$ cat config.mk
export PLATFORM = ihp-sg13g2
export DESIGN_NAME = ethernet_rx_word_assembler
export DESIGN_NICKNAME = d
export VERILOG_FILES = /design/src/rtl/ethernet_rx_word_assembler.sv
export SDC_FILE = /design/constraint.sdc
export NUM_CORES = 1
export LEC_CHECK = 0
export BUFFER_PORTS_ARGS = -buffer_cell sg13g2_buf_2
export CAP_MARGIN = 10
export CORE_MARGIN = 20
export CORE_UTILIZATION = 60
export DETAILED_ROUTE_END_ITERATION = 6
export GPL_ROUTABILITY_DRIVEN = 0
export PLACE_DENSITY = 0.81
export SYNTH_ARGS = -nofsm -noshare
export SYNTH_HDL_FRONTEND = slang
export SYNTH_SLANG_ARGS = --single-unit
$ cat constraint.sdc
create_clock -name clk -period 4.3 [get_ports clk]
set_clock_uncertainty 0.1 [all_clocks]
set_input_delay 0.43 -clock clk [delete_from_list [all_inputs] [get_ports clk]]
set_output_delay 0.43 -clock clk [all_outputs]
set_load 0.03 [all_outputs]
$ cat src/rtl/ethernet_rx_word_assembler.sv
// ethernet_rx_word_assembler: per-channel header-delimited word assembly into a tagged FWFT output FIFO
module ethernet_rx_word_assembler #(
    parameter int WORD_BYTES = 4,
    parameter int NCHAN = 8,
    parameter logic [3:0] HDR_NIBBLE = 4'hF,
    parameter int FIFO_DEPTH = 8,
    parameter int TIMEOUT = 255,
    localparam int CW = NCHAN > 1 ? $clog2(NCHAN) : 1,
    localparam int W = 8 * WORD_BYTES
) (
    input  logic          clk,
    input  logic          rst,
    input  logic [7:0]    data,
    input  logic          data_good,
    input  logic [CW-1:0] channel,
    output logic [W-1:0]  data_out,
    output logic [CW-1:0] data_out_channel,
    output logic          data_out_valid,
    input  logic          data_out_ready,
    output logic [15:0]   drop_count,
    output logic [15:0]   timeout_count,
    output logic [15:0]   overflow_count
);
    localparam int IW = $clog2(WORD_BYTES + 1);
    localparam int TW = $clog2(TIMEOUT + 2);
    localparam int AW = $clog2(FIFO_DEPTH);

    logic [NCHAN-1:0]  busy;
    logic [IW-1:0]     idx [NCHAN];
    logic [TW-1:0]     timer [NCHAN];
    logic [W-1:0]      word [NCHAN];
    logic [W+CW-1:0]   mem [FIFO_DEPTH];
    logic [AW-1:0]     rd_ptr, wr_ptr;
    logic [AW:0]       count;
    logic [NCHAN-1:0]  hit, expire;
    logic              hdr, push, pop, full, drop, wr_en;
    logic [W+CW-1:0]   push_data;
    logic [15:0]       n_expire;
    logic [16:0]       tmo_sum;

    always_comb begin
        hdr = data[7:4] == HDR_NIBBLE;
        push = 1'b0;
        push_data = '0;
        drop = 1'b0;
        n_expire = '0;
        for (int c = 0; c < NCHAN; c++) begin
            hit[c] = data_good && 32'(channel) == c;
            // a byte arriving on the expiry cycle keeps the word alive
            expire[c] = busy[c] && !hit[c] && TIMEOUT > 0 && 32'(timer[c]) + 1 >= TIMEOUT;
            n_expire = n_expire + 16'(expire[c]);
            if (hit[c] && busy[c] && idx[c] == IW'(WORD_BYTES - 1)) begin
                push = 1'b1;
                push_data = {word[c][W-9:0], data, CW'(c)};
            end
            if (hit[c] && !busy[c] && !hdr)
                drop = 1'b1;
        end
        tmo_sum = {1'b0, timeout_count} + {1'b0, n_expire};
    end

    assign full = count == (AW+1)'(FIFO_DEPTH);
    assign data_out_valid = count != '0;
    assign pop = data_out_valid && data_out_ready;
    assign wr_en = push && (!full || pop);
    assign {data_out, data_out_channel} = data_out_valid ? mem[rd_ptr] : '0;

    always_ff @(posedge clk)
        if (wr_en)
            mem[wr_ptr] <= push_data;

    always_ff @(posedge clk) begin
        if (rst) begin
            busy <= '0;
            rd_ptr <= '0;
            wr_ptr <= '0;
            count <= '0;
            drop_count <= '0;
            timeout_count <= '0;
            overflow_count <= '0;
            for (int c = 0; c < NCHAN; c++) begin
                idx[c] <= '0;
                timer[c] <= '0;
                word[c] <= '0;
            end
        end else begin
            for (int c = 0; c < NCHAN; c++) begin
                if (hit[c] && busy[c]) begin
                    word[c] <= {word[c][W-9:0], data};
                    timer[c] <= '0;
                    busy[c] <= idx[c] != IW'(WORD_BYTES - 1);
                    idx[c] <= idx[c] == IW'(WORD_BYTES - 1) ? '0 : idx[c] + 1'b1;
                end else if (hit[c] && hdr) begin
                    busy[c] <= 1'b1;
                    idx[c] <= IW'(1);
                    word[c] <= W'(data);
                    timer[c] <= '0;
                end else if (expire[c]) begin
                    busy[c] <= 1'b0;
                    idx[c] <= '0;
                    timer[c] <= '0;
                end else if (busy[c] && TIMEOUT > 0) begin
                    timer[c] <= timer[c] + 1'b1;
                end
            end
            if (wr_en)
                wr_ptr <= wr_ptr + 1'b1;
            if (pop)
                rd_ptr <= rd_ptr + 1'b1;
            count <= count + (AW+1)'(wr_en) - (AW+1)'(pop);
            if (drop && drop_count != 16'hFFFF)
                drop_count <= drop_count + 1'b1;
            timeout_count <= tmo_sum[16] ? 16'hFFFF : tmo_sum[15:0];
            if (push && !wr_en && overflow_count != 16'hFFFF)
                overflow_count <= overflow_count + 1'b1;
        end
    end
endmodule

==> After elaboration in Yosys (flattened, before gate mapping) <==
Memories as Yosys holds them, arrays and structs flattened. A register that Yosys moved wholly into a read port is not among the register bits.
Index checks and enable logic that the tools add are counted.
{ "op_classes": {"add_sub_neg": 38, "order_cmp": 8, "eq_ne": 27, "muxes": 280, "bitwise": 72, "reduce_logical": 99} }
{ "op_table": {"columns": ["op", "count"], "rows": [
  ["$mux 32", 16],
  ["$mux 35", 9],
  ["$mux 9", 32],
  ["$mux 1", 188],
  ["$mux 3", 34],
  ["$add 9x1->10 const B", 8],
  ["$ge 10x8->1 const B", 8],
  ["$add 9x1->9 const B", 8],
  ["$or 1x1->1", 72],
  ["$logic_and 1x1->1", 69],
  ["$add 16x1->16 const B", 2],
  ["$ne 16x16->1 const B", 2],
  ["$add 3x1->3 const B", 10],
  ["$eq 3x2->1 const B", 10],
  ["$ne 3x2->1 const B", 8],
  ["$reduce_bool 3->1", 8],
  ["$logic_not 1->1", 19],
  ["$add 16x8->17", 1],
  ["$mux 16", 1],
  ["$eq 3x3->1 const B", 4],
  ["$add 7x1->8", 1],
  ["$eq 4x4->1 const B", 2],
  ["$add 6x1->7", 1],
  ["$add 5x1->6", 1],
  ["10 further kinds", 10]
]} }
{ "word_totals": {"register_bits": 66, "mem_bits_rw": 632, "input_bits": 15, "word_cells": 542, "memories": 4} }
{ "mem_list": {"columns": ["memory", "depth", "word_bits", "rd", "rd_clocked_by_memory_dff", "write_ports", "line_no", "source"], "rows": [
  ["mem", 8, 35, 1, 1, 1, "32", "logic [W+CW-1:0] mem [FIFO_DEPTH];"],
  ["word", 8, 32, 8, 0, 8, "31", "logic [W-1:0] word [NCHAN];"],
  ["timer", 8, 9, 8, 0, 8, "30", "logic [TW-1:0] timer [NCHAN];"],
  ["idx", 8, 3, 8, 0, 8, "29", "logic [IW-1:0] idx [NCHAN];"]
]} }

==> Longest topological paths before layout <==
Gate-level depths: netlist (run 1).
{ "depth": {"ltp_word": 16, "depth_mapped": 19} }

==> Worst setup path after synthesis (run 1) <==
OpenSTA, ideal clock, no wires.
{ "synth_path": {"path_type": "input -> register", "start": "in channel[0]", "end": "reg timeout_count[13]", "setup_time_ps": 138, "t_arrival_ps": 2237, "setup_slack_ps": 1825, "path_stages": 18, "cell_sequence": "buf_8 buf_16 nor2_2 a21oi_2 buf_4 a221oi_1 o21ai_1 buf_4 a221oi_1 a22oi_1 xor2_1 a221oi_1 buf_4 o21ai_1 buf_8 buf_16 nand4_1 a221oi_1"} }
{ "synth_via": {"elab_chain_len": 14} }
{ "synth_rtl": {"columns": ["element", "line_no", "source"], "rows": [
  ["from (decl)", "15", "input logic [CW-1:0] channel,"],
  ["$eq 3x1->1 or $logic_not 3->1 (tied branches)", "48", "hit[c] = data_good && 32'(channel) == c;"],
  ["$logic_and 1x1->1", "48", null],
  ["$logic_not 1->1", "50", "expire[c] = busy[c] && !hit[c] && TIMEOUT > 0 && 32'(timer[c]) + 1 >= TIMEOUT;"],
  ["$logic_and 1x1->1 (2 in series)", "50", null],
  ["$add 1x1->2", "51", "n_expire = n_expire + 16'(expire[c]);"],
  ["$add 2x1->3", "51", null],
  ["$add 3x1->4", "51", null],
  ["$add 4x1->5", "51", null],
  ["$add 5x1->6", "51", null],
  ["$add 6x1->7", "51", null],
  ["$add 7x1->8 (*)", "51", null],
  ["$add 16x8->17 (*)", "59", "tmo_sum = {1'b0, timeout_count} + {1'b0, n_expire};"],
  ["$mux 16 (*)", "113", "timeout_count <= tmo_sum[16] ? 16'hFFFF : tmo_sum[15:0];"],
  ["to (signal assigned)", "113", null],
  ["to (decl)", "21", "output logic [15:0] timeout_count,"]
]} }
Every way passes the cells marked *; elsewhere a longest branch is shown, timed or not.
A chain may end at the register's enable or synchronous reset.

==> metrics.md, run 1 <==
| Metric | Value |
|---|---|
| Status | finished with violations |
| Failing checks | max-fanout violations |
| Clock group share of total power | a little under two fifths |
| Ys flop type | dfrbpq_1 |
| Resize count post-CTS | 0 |
| Crit path launch | timer[1][22] |
| Leak | ~2100 nW |
| Metal4 wire len | 5600 µm |
| YS warnings | 1 |
| Max Clock Freq | ~320 MHz |
| Min Tclk post-route | 3140 ps |
| Internal power | roughly 0.011 W |
| FP Rows | 80 |
| Die H | about 350 µm |
| Top cell type's share of synthesized area | 55.8% |
| Area growth from synthesis to layout | 15.5% |
| Layout cell share with drive strength beyond 1 | under 10% |
| Worst-case reg-to-reg path depth | 13 |
| GR Overflow Total | 0 |
| Largest net degree at the start of global routing | 17 |
| Remaining DRCs | 0 |
| Pre-antenna DRT Iters | 5 |
| Post-synthesis compound-gate area fraction | approximately 14% |
| CP Max Fanout | 8 |
| Seq cells post-synth | between 600 and 700 |
| Final net count | between 3000 and 4000 |
| Metal3 Routed Length | between 40000 and 50000 µm |
| Largest family of logic cells by synthesized area | simple AND/OR/NAND/NOR gates |
| Vias | 24200 |
| Critical path endpoint | timeout_count[12] |
| Critical-path cell list | nand4_1 -> o21ai_1 -> nand2_1 -> nand2b_1 -> a221oi_1 -> a22oi_1 -> xor2_1 -> a221oi_1 -> o21ai_1 -> buf_1 -> buf_1 -> and2_1 -> a221oi_1 |
| Family with the most delay on the worst path | compound AO/OA/AOI/OAI gates |
| VDD IR max | between 3 and 4 mV |
| H-tree depth | 4 |
| GR Util All Layers | a little under an eighth |
| N_diodes | 0 |
| Post-DP HPWL | around 80000 µm |
| Die footprint | ~120000 µm² |
| Multiplexer share of the synthesized area | just under 5% |
| Vias in the first global route | about 24000 |
| Die Width | around 350 µm |
| Worst-margin pin slew | between 1000 and 1500 ps |
| Area leader, netlist | dfrbpq_1 |
| Count of final hold-check violations | 0 |
| CP arrival | ~3200 ps |
| Slew HR | 51.2% |
| Pwr dens | between 200 and 250 nW/µm² |
| Worst path most repeated cell | a221oi_1 |
| Commonest cells in the netlist | 637 x dfrbpq_1, 584 x nand2_1, 375 x o21ai_1, 270 x buf_1, 190 x inv_1 |
| DRT antenna net count | 0 |
| Global-route wire length before repair | approximately 160000 µm |
| Power Total | ~0.013 W |
| CTS buffer count | 97 |
| Setup Slack @ Placement | ~1000 ps |
| # port buffers | 98 |
| Comb power frac | under 10% |
| Vias per cell | ~6.1 |
| # IOs | 99 |
| Reg2Reg Setup Slack | between 1000 and 1500 ps |
| Sequential-to-total area share from yosys stat | between 50 and 60% |
| Later-pin clock latency in the skew report | about 340 ps |
| Synth cell types | 39 |
| WL Metal2 | 56000 µm |
| Post-synthesis simple-gate area fraction | 16.1% |
| CTS max path bufs | 3 |
| Final period util | between 70% and 80% |
| Core Region | a little over 90000 µm² |
| Max-fanout violation count | 1 |
| Clock slew at reported path FFs | 20 ps |
| Max Cap Viol | 0 |
| Initial antenna violation count | 0 |
| Syn Area/Cell | around 17 µm² |
| Final Max Tran Viols | 0 |
| Post-Synthesis Cells | between 3000 and 4000 |
| Switching Share | around 15% |
| Switch Pwr | between 0.0015 and 0.002 W |
| Post-CTS Hold Buffers | 0 |
| CTS root buf | buf_16 |
| Initial core utilization | roughly 61% |
| Number of DRC markers in iteration 0 | roughly 1600 |
| Setup Buffers After CTS | 0 |
| Critical path class | flop to flop |
| Setup TNS | 0 ps |
| Crit. path cell count | 13 |
| Mapped Area | between 50000 and 60000 µm² |
| Top post-synthesis cells by area | dfrbpq_1 56%, nand2_1 7.6%, o21ai_1 6.1% |
| Crit path launch type | flop |
| Tapcell Cnt | 0 |
| CP Data Required Time | 4390 ps |
| Final setup viols | 0 |
| Register share of total power | roughly three fifths |
| Setup WS post-layout | approximately 1200 ps |
| Unrepaired setup endpoints after global routing | no |
| Clock sink total | 637 |
| Hold path startpoint | idx[1][11] |
| Worst r2r src | timer[1][22] |
| XOR/XNOR share of the synthesized area | 1.77% |
| Critical Path Sink Type | flop |
| Critical Path Max Stage Delay | 370 ps |
| Drt wl/cell | approximately 27 µm |
| TritonCTS clock tree | built |
| Slowest cell on crit path | a221oi_1 |
| Hold crit path type | flop to flop |
| R2R Path End | timeout_count[12] |
| Post-Route WL | 107000 µm |
| Most used standard cell by instance count after synthesis | dfrbpq_1 |
| WP buf/inv | 2 |
==> registers in the layout, summed over array words and instances (netlist names), 4 cells and up, named ones only <==
register / count
overflow_count: 16
mem: 280
count: 4
timer: 72
word: 192
timeout_count: 16
idx: 24
drop_count: 16
busy: 8
==> how the worst min path moves through the flow <==
| stage | endpoint | slack, ps | cells after the start |
|---|---|---|---|
| after floorplan | idx[0][8] | 140 | 2 |
| after global placement | idx[1][11] | 150 | 2 |
| after detailed placement | idx[1][11] | 160 | 2 |
| after CTS | idx[1][11] | 160 | 2 |
| after global routing | timer[0][17] | 180 | 1 |
| final | idx[1][11] | 160 | 2 |
==> power groups by stage <==
stage | logic (W) | registers [W] | clock network (W)
3_3_place_gp | 0.000303 | 0.00812 | 0
2_1_floorplan | 0.000239 | 0.00812 | 0
4_1_cts | 0.000307 | 0.00806 | 0.00503
6_report | 0.000320 | 0.00806 | 0.00501
3_5_place_dp | 0.000305 | 0.00812 | 0
5_1_grt | 0.000353 | 0.00806 | 0.00524
==> cells in the final DEF, fill, tap and decap left out <==
cell type	count
nand2b_1	50
a21oi_2	3
nor4_1	17
nand3b_1	15
a21o_1	20
nand2_2	1
nor3_1	45
a221oi_1	38
buf_4	1
buf_1	256
nand3_1	62
nand2_1	584
tiehi	637
buf_8	1
and3_1	9
buf_16	97
inv_1	190
inv_2	1
a21oi_1	156
nand4_1	34
xor2_1	33
and4_1	35
nor2b_2	1
and2_2	1
or3_1	4
a22oi_1	188
or2_1	13
nor2_2	1
nor2_1	141
and2_1	59
xnor2_1	35
o21ai_1	375
nor2b_1	20
buf_2	100
or4_1	1
dfrbpq_1	637
mux4_1	70
a21o_2	1
mux2_1	6
==> stage by stage <==
stage / std cells / hold WS (ps) / area [µm²] / utilization (%)
final: 3938 / 162 / 64600 / 70.0
after detailed placement: 3840 / 156 / 60100 / 65.2
after floorplan: 3843 / 143 / 60500 / -
after global routing: 3938 / 178 / 64600 / 70.0
after CTS: 3938 / 164 / 64600 / 70.0
after global placement: 3840 / 153 / 60100 / 65.2
==> layout make-up <==
| class | count | area [µm²] |
|---|---|---|
| Tie cell | 637 | 4620 |
| Multi-Input combinational cell | 2018 | 20500 |
| Timing Repair Buffer | 357 | 2780 |
| Fill cell | 4114 | 27600 |
| Inverter | 191 | 1040 |
| Sequential cell | 637 | 31200 |
| Clock buffer | 98 | 4420 |
==> logic make-up (layout without fill, tap and decap cells) <==
group | Yosys count | count (layout)
compound gates | 781 | 781
simple gates | 1093 | 1093
other cells | 1 | 637
buf+inv | 551 | 646
flops | 637 | 637
xor+xnor | 68 | 68
mux | 76 | 76
==> worst reg2reg max path, delay by kind of cell, from the launching register on <==
family	cells	stage delay (ps)
XOR/XNOR	1	140
AO/OA/AOI/OAI	6	1410
AND/OR/NAND/NOR	4	800
flip-flops	1	220
buffers and inverters	2	330
==> per-layer routing <==
metal	part of all wire [%]	GRT usage (%)	vias to the layer above
Metal5	0.065	0	-
Metal4	5.2	0.398	8
Metal3	42	17.8	832
Metal2	52	29.1	11000
Metal1	-	-	12300
(Power assumes the default switching activity.)
==> run 2, diff against run 1 <==
- clock period: 4.3 -> 3.1 ns (I/O delays scaled with it)
==> run 2 against run 1 <==
Compared with the run above:
- the run still ends with max-fanout violations unresolved
- final area is 0.55% higher
- first-iteration DRC count increased by 6.1%
- non-clock buffer count is 35 higher
- die area is the same
- routed wire length is 1.4% lower
- power increased by 39%
- worst hold slack better by 4.9 ps
- worst setup slack got worse by 790 ps
==> metrics.md, run 2 (synthesis results as in run 1) <==
| Metric | Value |
|---|---|
| Slew HR | 59.4% (was 51.2%) |
| Status | finished with violations (unchanged) |
| Pre-antenna DRT Iters | 5 (unchanged) |
| VDD IR max | 13.2 mV (was 3.86 mV) |
| Initial core utilization | 60.7% (unchanged) |
| H-tree depth | 4 (unchanged) |
| TritonCTS clock tree | built (unchanged) |
| Largest Register | mem (unchanged) |
| # port buffers | 98 (unchanged) |
| CTS root buf | buf_16 (unchanged) |
| Clock sink total | 637 (unchanged) |
| Critical Path Sink Type | flop (unchanged) |
| Max Clock Freq | 366 MHz (was 318 MHz) |
| Finished Layout Cells | 3973 (was 3938) |
| Final period util | 88.2% (was 73.1%) |
| CP Data Required Time | 3210 ps (was 4390 ps) |
| Top Registers | mem x280, word x192, timer x72 (unchanged) |
| Clock slew at reported path FFs | 20 ps (about the same) |
| Drt wl/cell | 26.6 µm (was 27.2 µm) |
| Failing checks | max-fanout violations (unchanged) |
| GR Overflow Total | 0 (unchanged) |
| Die Width | 345 µm (unchanged) |
| Area growth from synthesis to layout | 16.1% (was 15.5%) |
| Vias per cell | 6.08 (was 6.14) |
| CP arrival | 2850 ps (was 3230 ps) |
| Initial antenna violation count | 0 (unchanged) |
| GR Util All Layers | 11.4% (was 11.5%) |
| Post-DP HPWL | 80400 µm (was 80800 µm) |
| Post-CTS Hold Buffers | 0 (unchanged) |
| Die footprint | 119000 µm² (unchanged) |
| Core Region | 92200 µm² (unchanged) |
| Largest register FFs | 280 (unchanged) |
| Metal4 wire len | 6790 µm (was 5600 µm) |
| Metal3 Routed Length | 44000 µm (was 45300 µm) |
| Pwr dens | 286 nW/µm² (was 207 nW/µm²) |
| Post-Route WL | 106000 µm (was 107000 µm) |
| Layout cell share with drive strength beyond 1 | 5.94% (was 5.28%) |
| Most frequent cells in the layout | 637 x dfrbpq_1, 637 x tiehi, 584 x nand2_1 (unchanged) |
| Final Max Tran Viols | 0 (unchanged) |
| Hold crit path type | flop to flop (unchanged) |
| Final net count | 3989 (was 3954) |
| CTS max path bufs | 3 (unchanged) |
| Global-route wire length before repair | 163000 µm (was 164000 µm) |
| CP Max Fanout | 7 (was 8) |
| Vias in the first global route | 23700 (about the same) |
| Die H | 345 µm (unchanged) |
| Placed insts | 3866 (was 3840) |
| Remaining DRCs | 0 (unchanged) |
| Vias | 24200 (about the same) |
| Largest net degree at the start of global routing | 17 (unchanged) |
| Leak | 2090 nW (about the same) |
| Final setup viols | 0 (unchanged) |
| Min Tclk post-route | 2730 ps (was 3140 ps) |
| Later-pin clock latency in the skew report | 350 ps (was 340 ps) |
| Critical path class | flop to flop (unchanged) |
| Max Cap Viol | 0 (unchanged) |
| Tapcell Cnt | 0 (unchanged) |
| Count of final hold-check violations | 0 (unchanged) |
| Crit path launch type | flop (unchanged) |
| Unrepaired setup endpoints after global routing | no (unchanged) |
| CTS buffer count | 97 (unchanged) |
| WL Metal2 | 54700 µm (was 56000 µm) |
| Setup TNS | 0 ps (unchanged) |
| Number of DRC markers in iteration 0 | 1652 (was 1557) |
| Max-fanout violation count | 1 (unchanged) |
| DRT antenna net count | 0 (unchanged) |
| N_diodes | 0 (unchanged) |
| FP Rows | 80 (unchanged) |
| # IOs | 99 (unchanged) |
| Worst-margin pin slew | 1020 ps (was 1220 ps) |
[run 2: changes by cell type in the layout (fill, tap and decap cells not counted)]
cell and delta:
buf_2 +19, buf_4 +9, buf_1 +7
[run 2: final timing paths]
kind | cells after the start | slack, ps | startpoint | endpoint
min | 1 | 170 | timer[0][17] | timer[0][17]
min reg2reg | 1 | 170 | timer[0][17] | timer[0][17]
max | 16 | 370 | timer[1][31] | timeout_count[13]
max reg2reg | 16 | 370 | timer[1][31] | timeout_count[13]
[run 2: worst max-delay path, stage by stage, from the launching register on]
cell and delay (ps):
dfrbpq_1 240, nand4_1 120, o21ai_1 300, nand2_1 270, buf_1 160, nand2_1 70
nand4_1 110, a221oi_1 170, buf_2 140, buf_1 80, nand3_1 100, or3_1 150
o21ai_1 40, buf_2 130, buf_1 140, nand4_1 120, a221oi_1 160
[run 2: area by class of cell]
cell class	count	area, µm²
clock buffers	98	4420
inverters	191	1040
flip-flops and latches	637	31200
multi-input cells	2018	20500
fillers	4057	27300
repair buffers	392	3130
tie cells	637	4620
[run 2: timing repair]
item / CTS / global route
resized for setup: 0 / 0
setup buffers: 0 / 9
setup endpoints to repair: 0 / 14
[run 2: metrics by stage]
stage          hold slack (ps)  instance area, µm²  worst slack [ps]  power, W  utilization [%]
2_1_floorplan              143               60500               745    0.0116                -
3_3_place_gp               157               60400               217    0.0117             65.5
3_5_place_dp               158               60400               129    0.0117             65.5
4_1_cts                    141               64800               214    0.0186             70.3
5_1_grt                   85.6               64900               138    0.0189             70.4
6_report                   167               64900               366    0.0186             70.4
[run 2: metal layers]
metal	vias up	global-route usage [%]	share of wire [%]
Metal1	12300	-	-
Metal2	10900	28.8	52
Metal3	921	17.5	42
Metal4	11	0.687	6.4
Metal5	-	0	0.055
[run 2: where the power goes]
group / switching, W / internal [W] / total [W]
logic: 0.000310 / 0.000133 / 0.000443
registers: 0.0000135 / 0.0112 / 0.0112
clock network: 0.00237 / 0.00457 / 0.00694
==> run 3, diff against run 2 <==
- clock period: 3.1 -> 2.95 ns (I/O delays scaled with it)
==> run 3 against run 2 <==
Compared with the run above:
- via count increased by 0.80%
- the run still ends with max-fanout violations unresolved
- worst setup slack got worse by 110 ps
- worst hold slack worse by 8.3 ps
- final cell count is the same
==> metrics.md, run 3 (synthesis results as in run 1) <==
| Metric | Value |
|---|---|
| Vias per cell | 6.13 (was 6.08) |
| Die Width | 345 µm (unchanged) |
| Drt wl/cell | 27.0 µm (was 26.6 µm) |
| Hold crit path type | input pin to flop (was flop to flop) |
| Critical path class | flop to flop (unchanged) |
| WHS | 159 ps (was 167 ps) |
| Metal3 Routed Length | 44400 µm (was 44000 µm) |
| Max Clock Freq | 371 MHz (was 366 MHz) |
| Vias | 24400 (was 24200) |
| WP buf/inv | 2 (was 5) |
| CTS buffer count | 97 (unchanged) |
| Die footprint | 119000 µm² (unchanged) |
| Number of DRC markers in iteration 0 | 1603 (was 1652) |
| CP arrival | 2790 ps (was 2850 ps) |
| Initial antenna violation count | 0 (unchanged) |
| Family with the most delay on the worst path | compound AO/OA/AOI/OAI gates (was simple AND/OR/NAND/NOR gates) |
| Final period util | 91.4% (was 88.2%) |
| Top Registers | mem x280, word x192, timer x72 (unchanged) |
| Largest Register | mem (unchanged) |
| Die H | 345 µm (unchanged) |
| CTS root buf | buf_16 (unchanged) |
| Pwr dens | 300 nW/µm² (was 286 nW/µm²) |
| Tapcell Cnt | 0 (unchanged) |
| Count of final hold-check violations | 0 (unchanged) |
| VDD IR max | 7.64 mV (was 13.2 mV) |
| Pre-antenna DRT Iters | 5 (unchanged) |
| Crit path launch type | flop (unchanged) |
| Layout cell share with drive strength beyond 1 | 6.34% (was 5.94%) |
| Initial core utilization | 60.7% (unchanged) |
| Largest net degree at the start of global routing | 17 (unchanged) |
| Critical Path Max Stage Delay | 290 ps (was 300 ps) |
| Post-CTS Hold Buffers | 0 (unchanged) |
| Failing checks | max-fanout violations (unchanged) |
| Area growth from synthesis to layout | 16.4% (was 16.1%) |
| H-tree depth | 4 (unchanged) |
| Post-DP HPWL | 80800 µm (was 80400 µm) |
| Slowest cell on crit path | nand4_1 (was o21ai_1) |
| Leak | 2070 nW (was 2090 nW) |
| GR Util All Layers | 11.6% (was 11.4%) |
| Critical Path Sink Type | flop (unchanged) |
| Slew HR | 61.7% (was 59.4%) |
| Largest register FFs | 280 (unchanged) |
| Crit path launch | timer[1][1] (was timer[1][31]) |
| Final setup viols | 0 (unchanged) |
| # IOs | 99 (unchanged) |
| FP Rows | 80 (unchanged) |
| Min Tclk post-route | 2700 ps (was 2730 ps) |
| Core Region | 92200 µm² (unchanged) |
| Final net count | 3989 (unchanged) |
| Hold path startpoint | rst (was timer[0][17]) |
| Critical-path cell list | nand4_1 -> o21ai_1 -> nand4_1 -> o21ai_1 -> nand4_1 -> a221oi_1 -> buf_2 -> o21ai_1 -> or3_1 -> o21ai_1 -> buf_2 -> nand4_1 -> a221oi_1 (was nand4_1 -> o21ai_1 -> nand2_1 -> buf_1 -> nand2_1 -> nand4_1 -> a221oi_1 -> buf_2 -> buf_1 -> nand3_1 -> or3_1 -> o21ai_1 -> buf_2 -> buf_1 -> nand4_1 -> a221oi_1) |
| Final Max Tran Viols | 0 (unchanged) |
| Max Cap Viol | 0 (unchanged) |
| DRT antenna net count | 0 (unchanged) |
| Global-route wire length before repair | 165000 µm (was 163000 µm) |
| CTS max path bufs | 3 (unchanged) |
| WL Metal2 | 56700 µm (was 54700 µm) |
| Power Total | 0.0195 W (was 0.0186 W) |
| GR Overflow Total | 0 (unchanged) |
| CP Max Fanout | 8 (was 7) |
| Vias in the first global route | 23800 (was 23700) |
| Status | finished with violations (unchanged) |
| Max-fanout violation count | 1 (unchanged) |
| Worst r2r src | timer[1][1] (was timer[1][31]) |
| N_diodes | 0 (unchanged) |
| Most frequent cells in the layout | 637 x dfrbpq_1, 637 x tiehi, 584 x nand2_1 (unchanged) |
| Remaining DRCs | 0 (unchanged) |
| Post-Route WL | 107000 µm (was 106000 µm) |
| Worst-margin pin slew | 962 ps (was 1020 ps) |
| Later-pin clock latency in the skew report | 340 ps (was 350 ps) |
| Setup TNS | 0 ps (unchanged) |
| # port buffers | 98 (unchanged) |
| Metal4 wire len | 6110 µm (was 6790 µm) |
| TritonCTS clock tree | built (unchanged) |
| CP Data Required Time | 3050 ps (was 3210 ps) |
| Clock sink total | 637 (unchanged) |
| Clock slew at reported path FFs | 20 ps (about the same) |
| Unrepaired setup endpoints after global routing | no (unchanged) |
run 3: cell types whose count changed in the layout (fill, tap and decap cells not counted):
cell	previous run	this run
buf_2	119	130
buf_8	1	10
buf_1	263	247
buf_4	10	6
run 3: power breakdown:
group	total, W	switching (W)	internal [W]
Sequential	0.0117	0.0000151	0.0117
Clock	0.00729	0.00249	0.00480
Combinational	0.000468	0.000327	0.000140
Total	0.0195	0.00283	0.0167
run 3: final cells by class:
| cell class | count | area, µm² |
|---|---|---|
| Tie cell | 637 | 4620 |
| Clock buffer | 98 | 4420 |
| Inverter | 191 | 1040 |
| Fill cell | 4075 | 27100 |
| Multi-Input combinational cell | 2018 | 20500 |
| Sequential cell | 637 | 31200 |
| Timing Repair Buffer | 392 | 3270 |
run 3: final timing paths:
path | depth (start not counted) | end | slack [ps]
worst max-delay path | 13 | timeout_count[10] | 250
worst max register to register | 13 | timeout_count[10] | 250
worst min register to register | 2 | idx[1][11] | 170
worst min-delay path | 3 | idx[0][6] | 160
run 3: stage by stage:
stage	util, %	cell area (µm²)	cells	setup WS [ps]
finish	70.6	65100	3973	253
global route	70.6	65100	3973	27.8
CTS	70.5	65000	3969	76.9
detailed placement	65.7	60600	3871	37.0
global placement	65.7	60600	3871	132
floorplan	-	60500	3843	610
run 3: routing by layer:
metal	track usage (%)	up-vias	share of wire, %
Metal4	0.302	8	5.7
Metal5	0	-	0.057
Metal3	17.4	818	41
Metal2	29.9	11200	53
Metal1	-	12400	-
run 3: repair_timing:
item                                    in CTS  in global routing
endpoints found under the setup margin       0                 10
hold endpoints to repair                     0                  0
gates resized for setup                      0                  0
setup buffers                                0                  4
run 3: tightest hold or removal path: cells and delay by family:
| family | cells | cell delay [ps] |
|---|---|---|
| buffers and inverters | 1 | 120 |
| and+or+nand+nor | 1 | 70 |
| AOI/OAI and AO/OA | 1 | 70 |
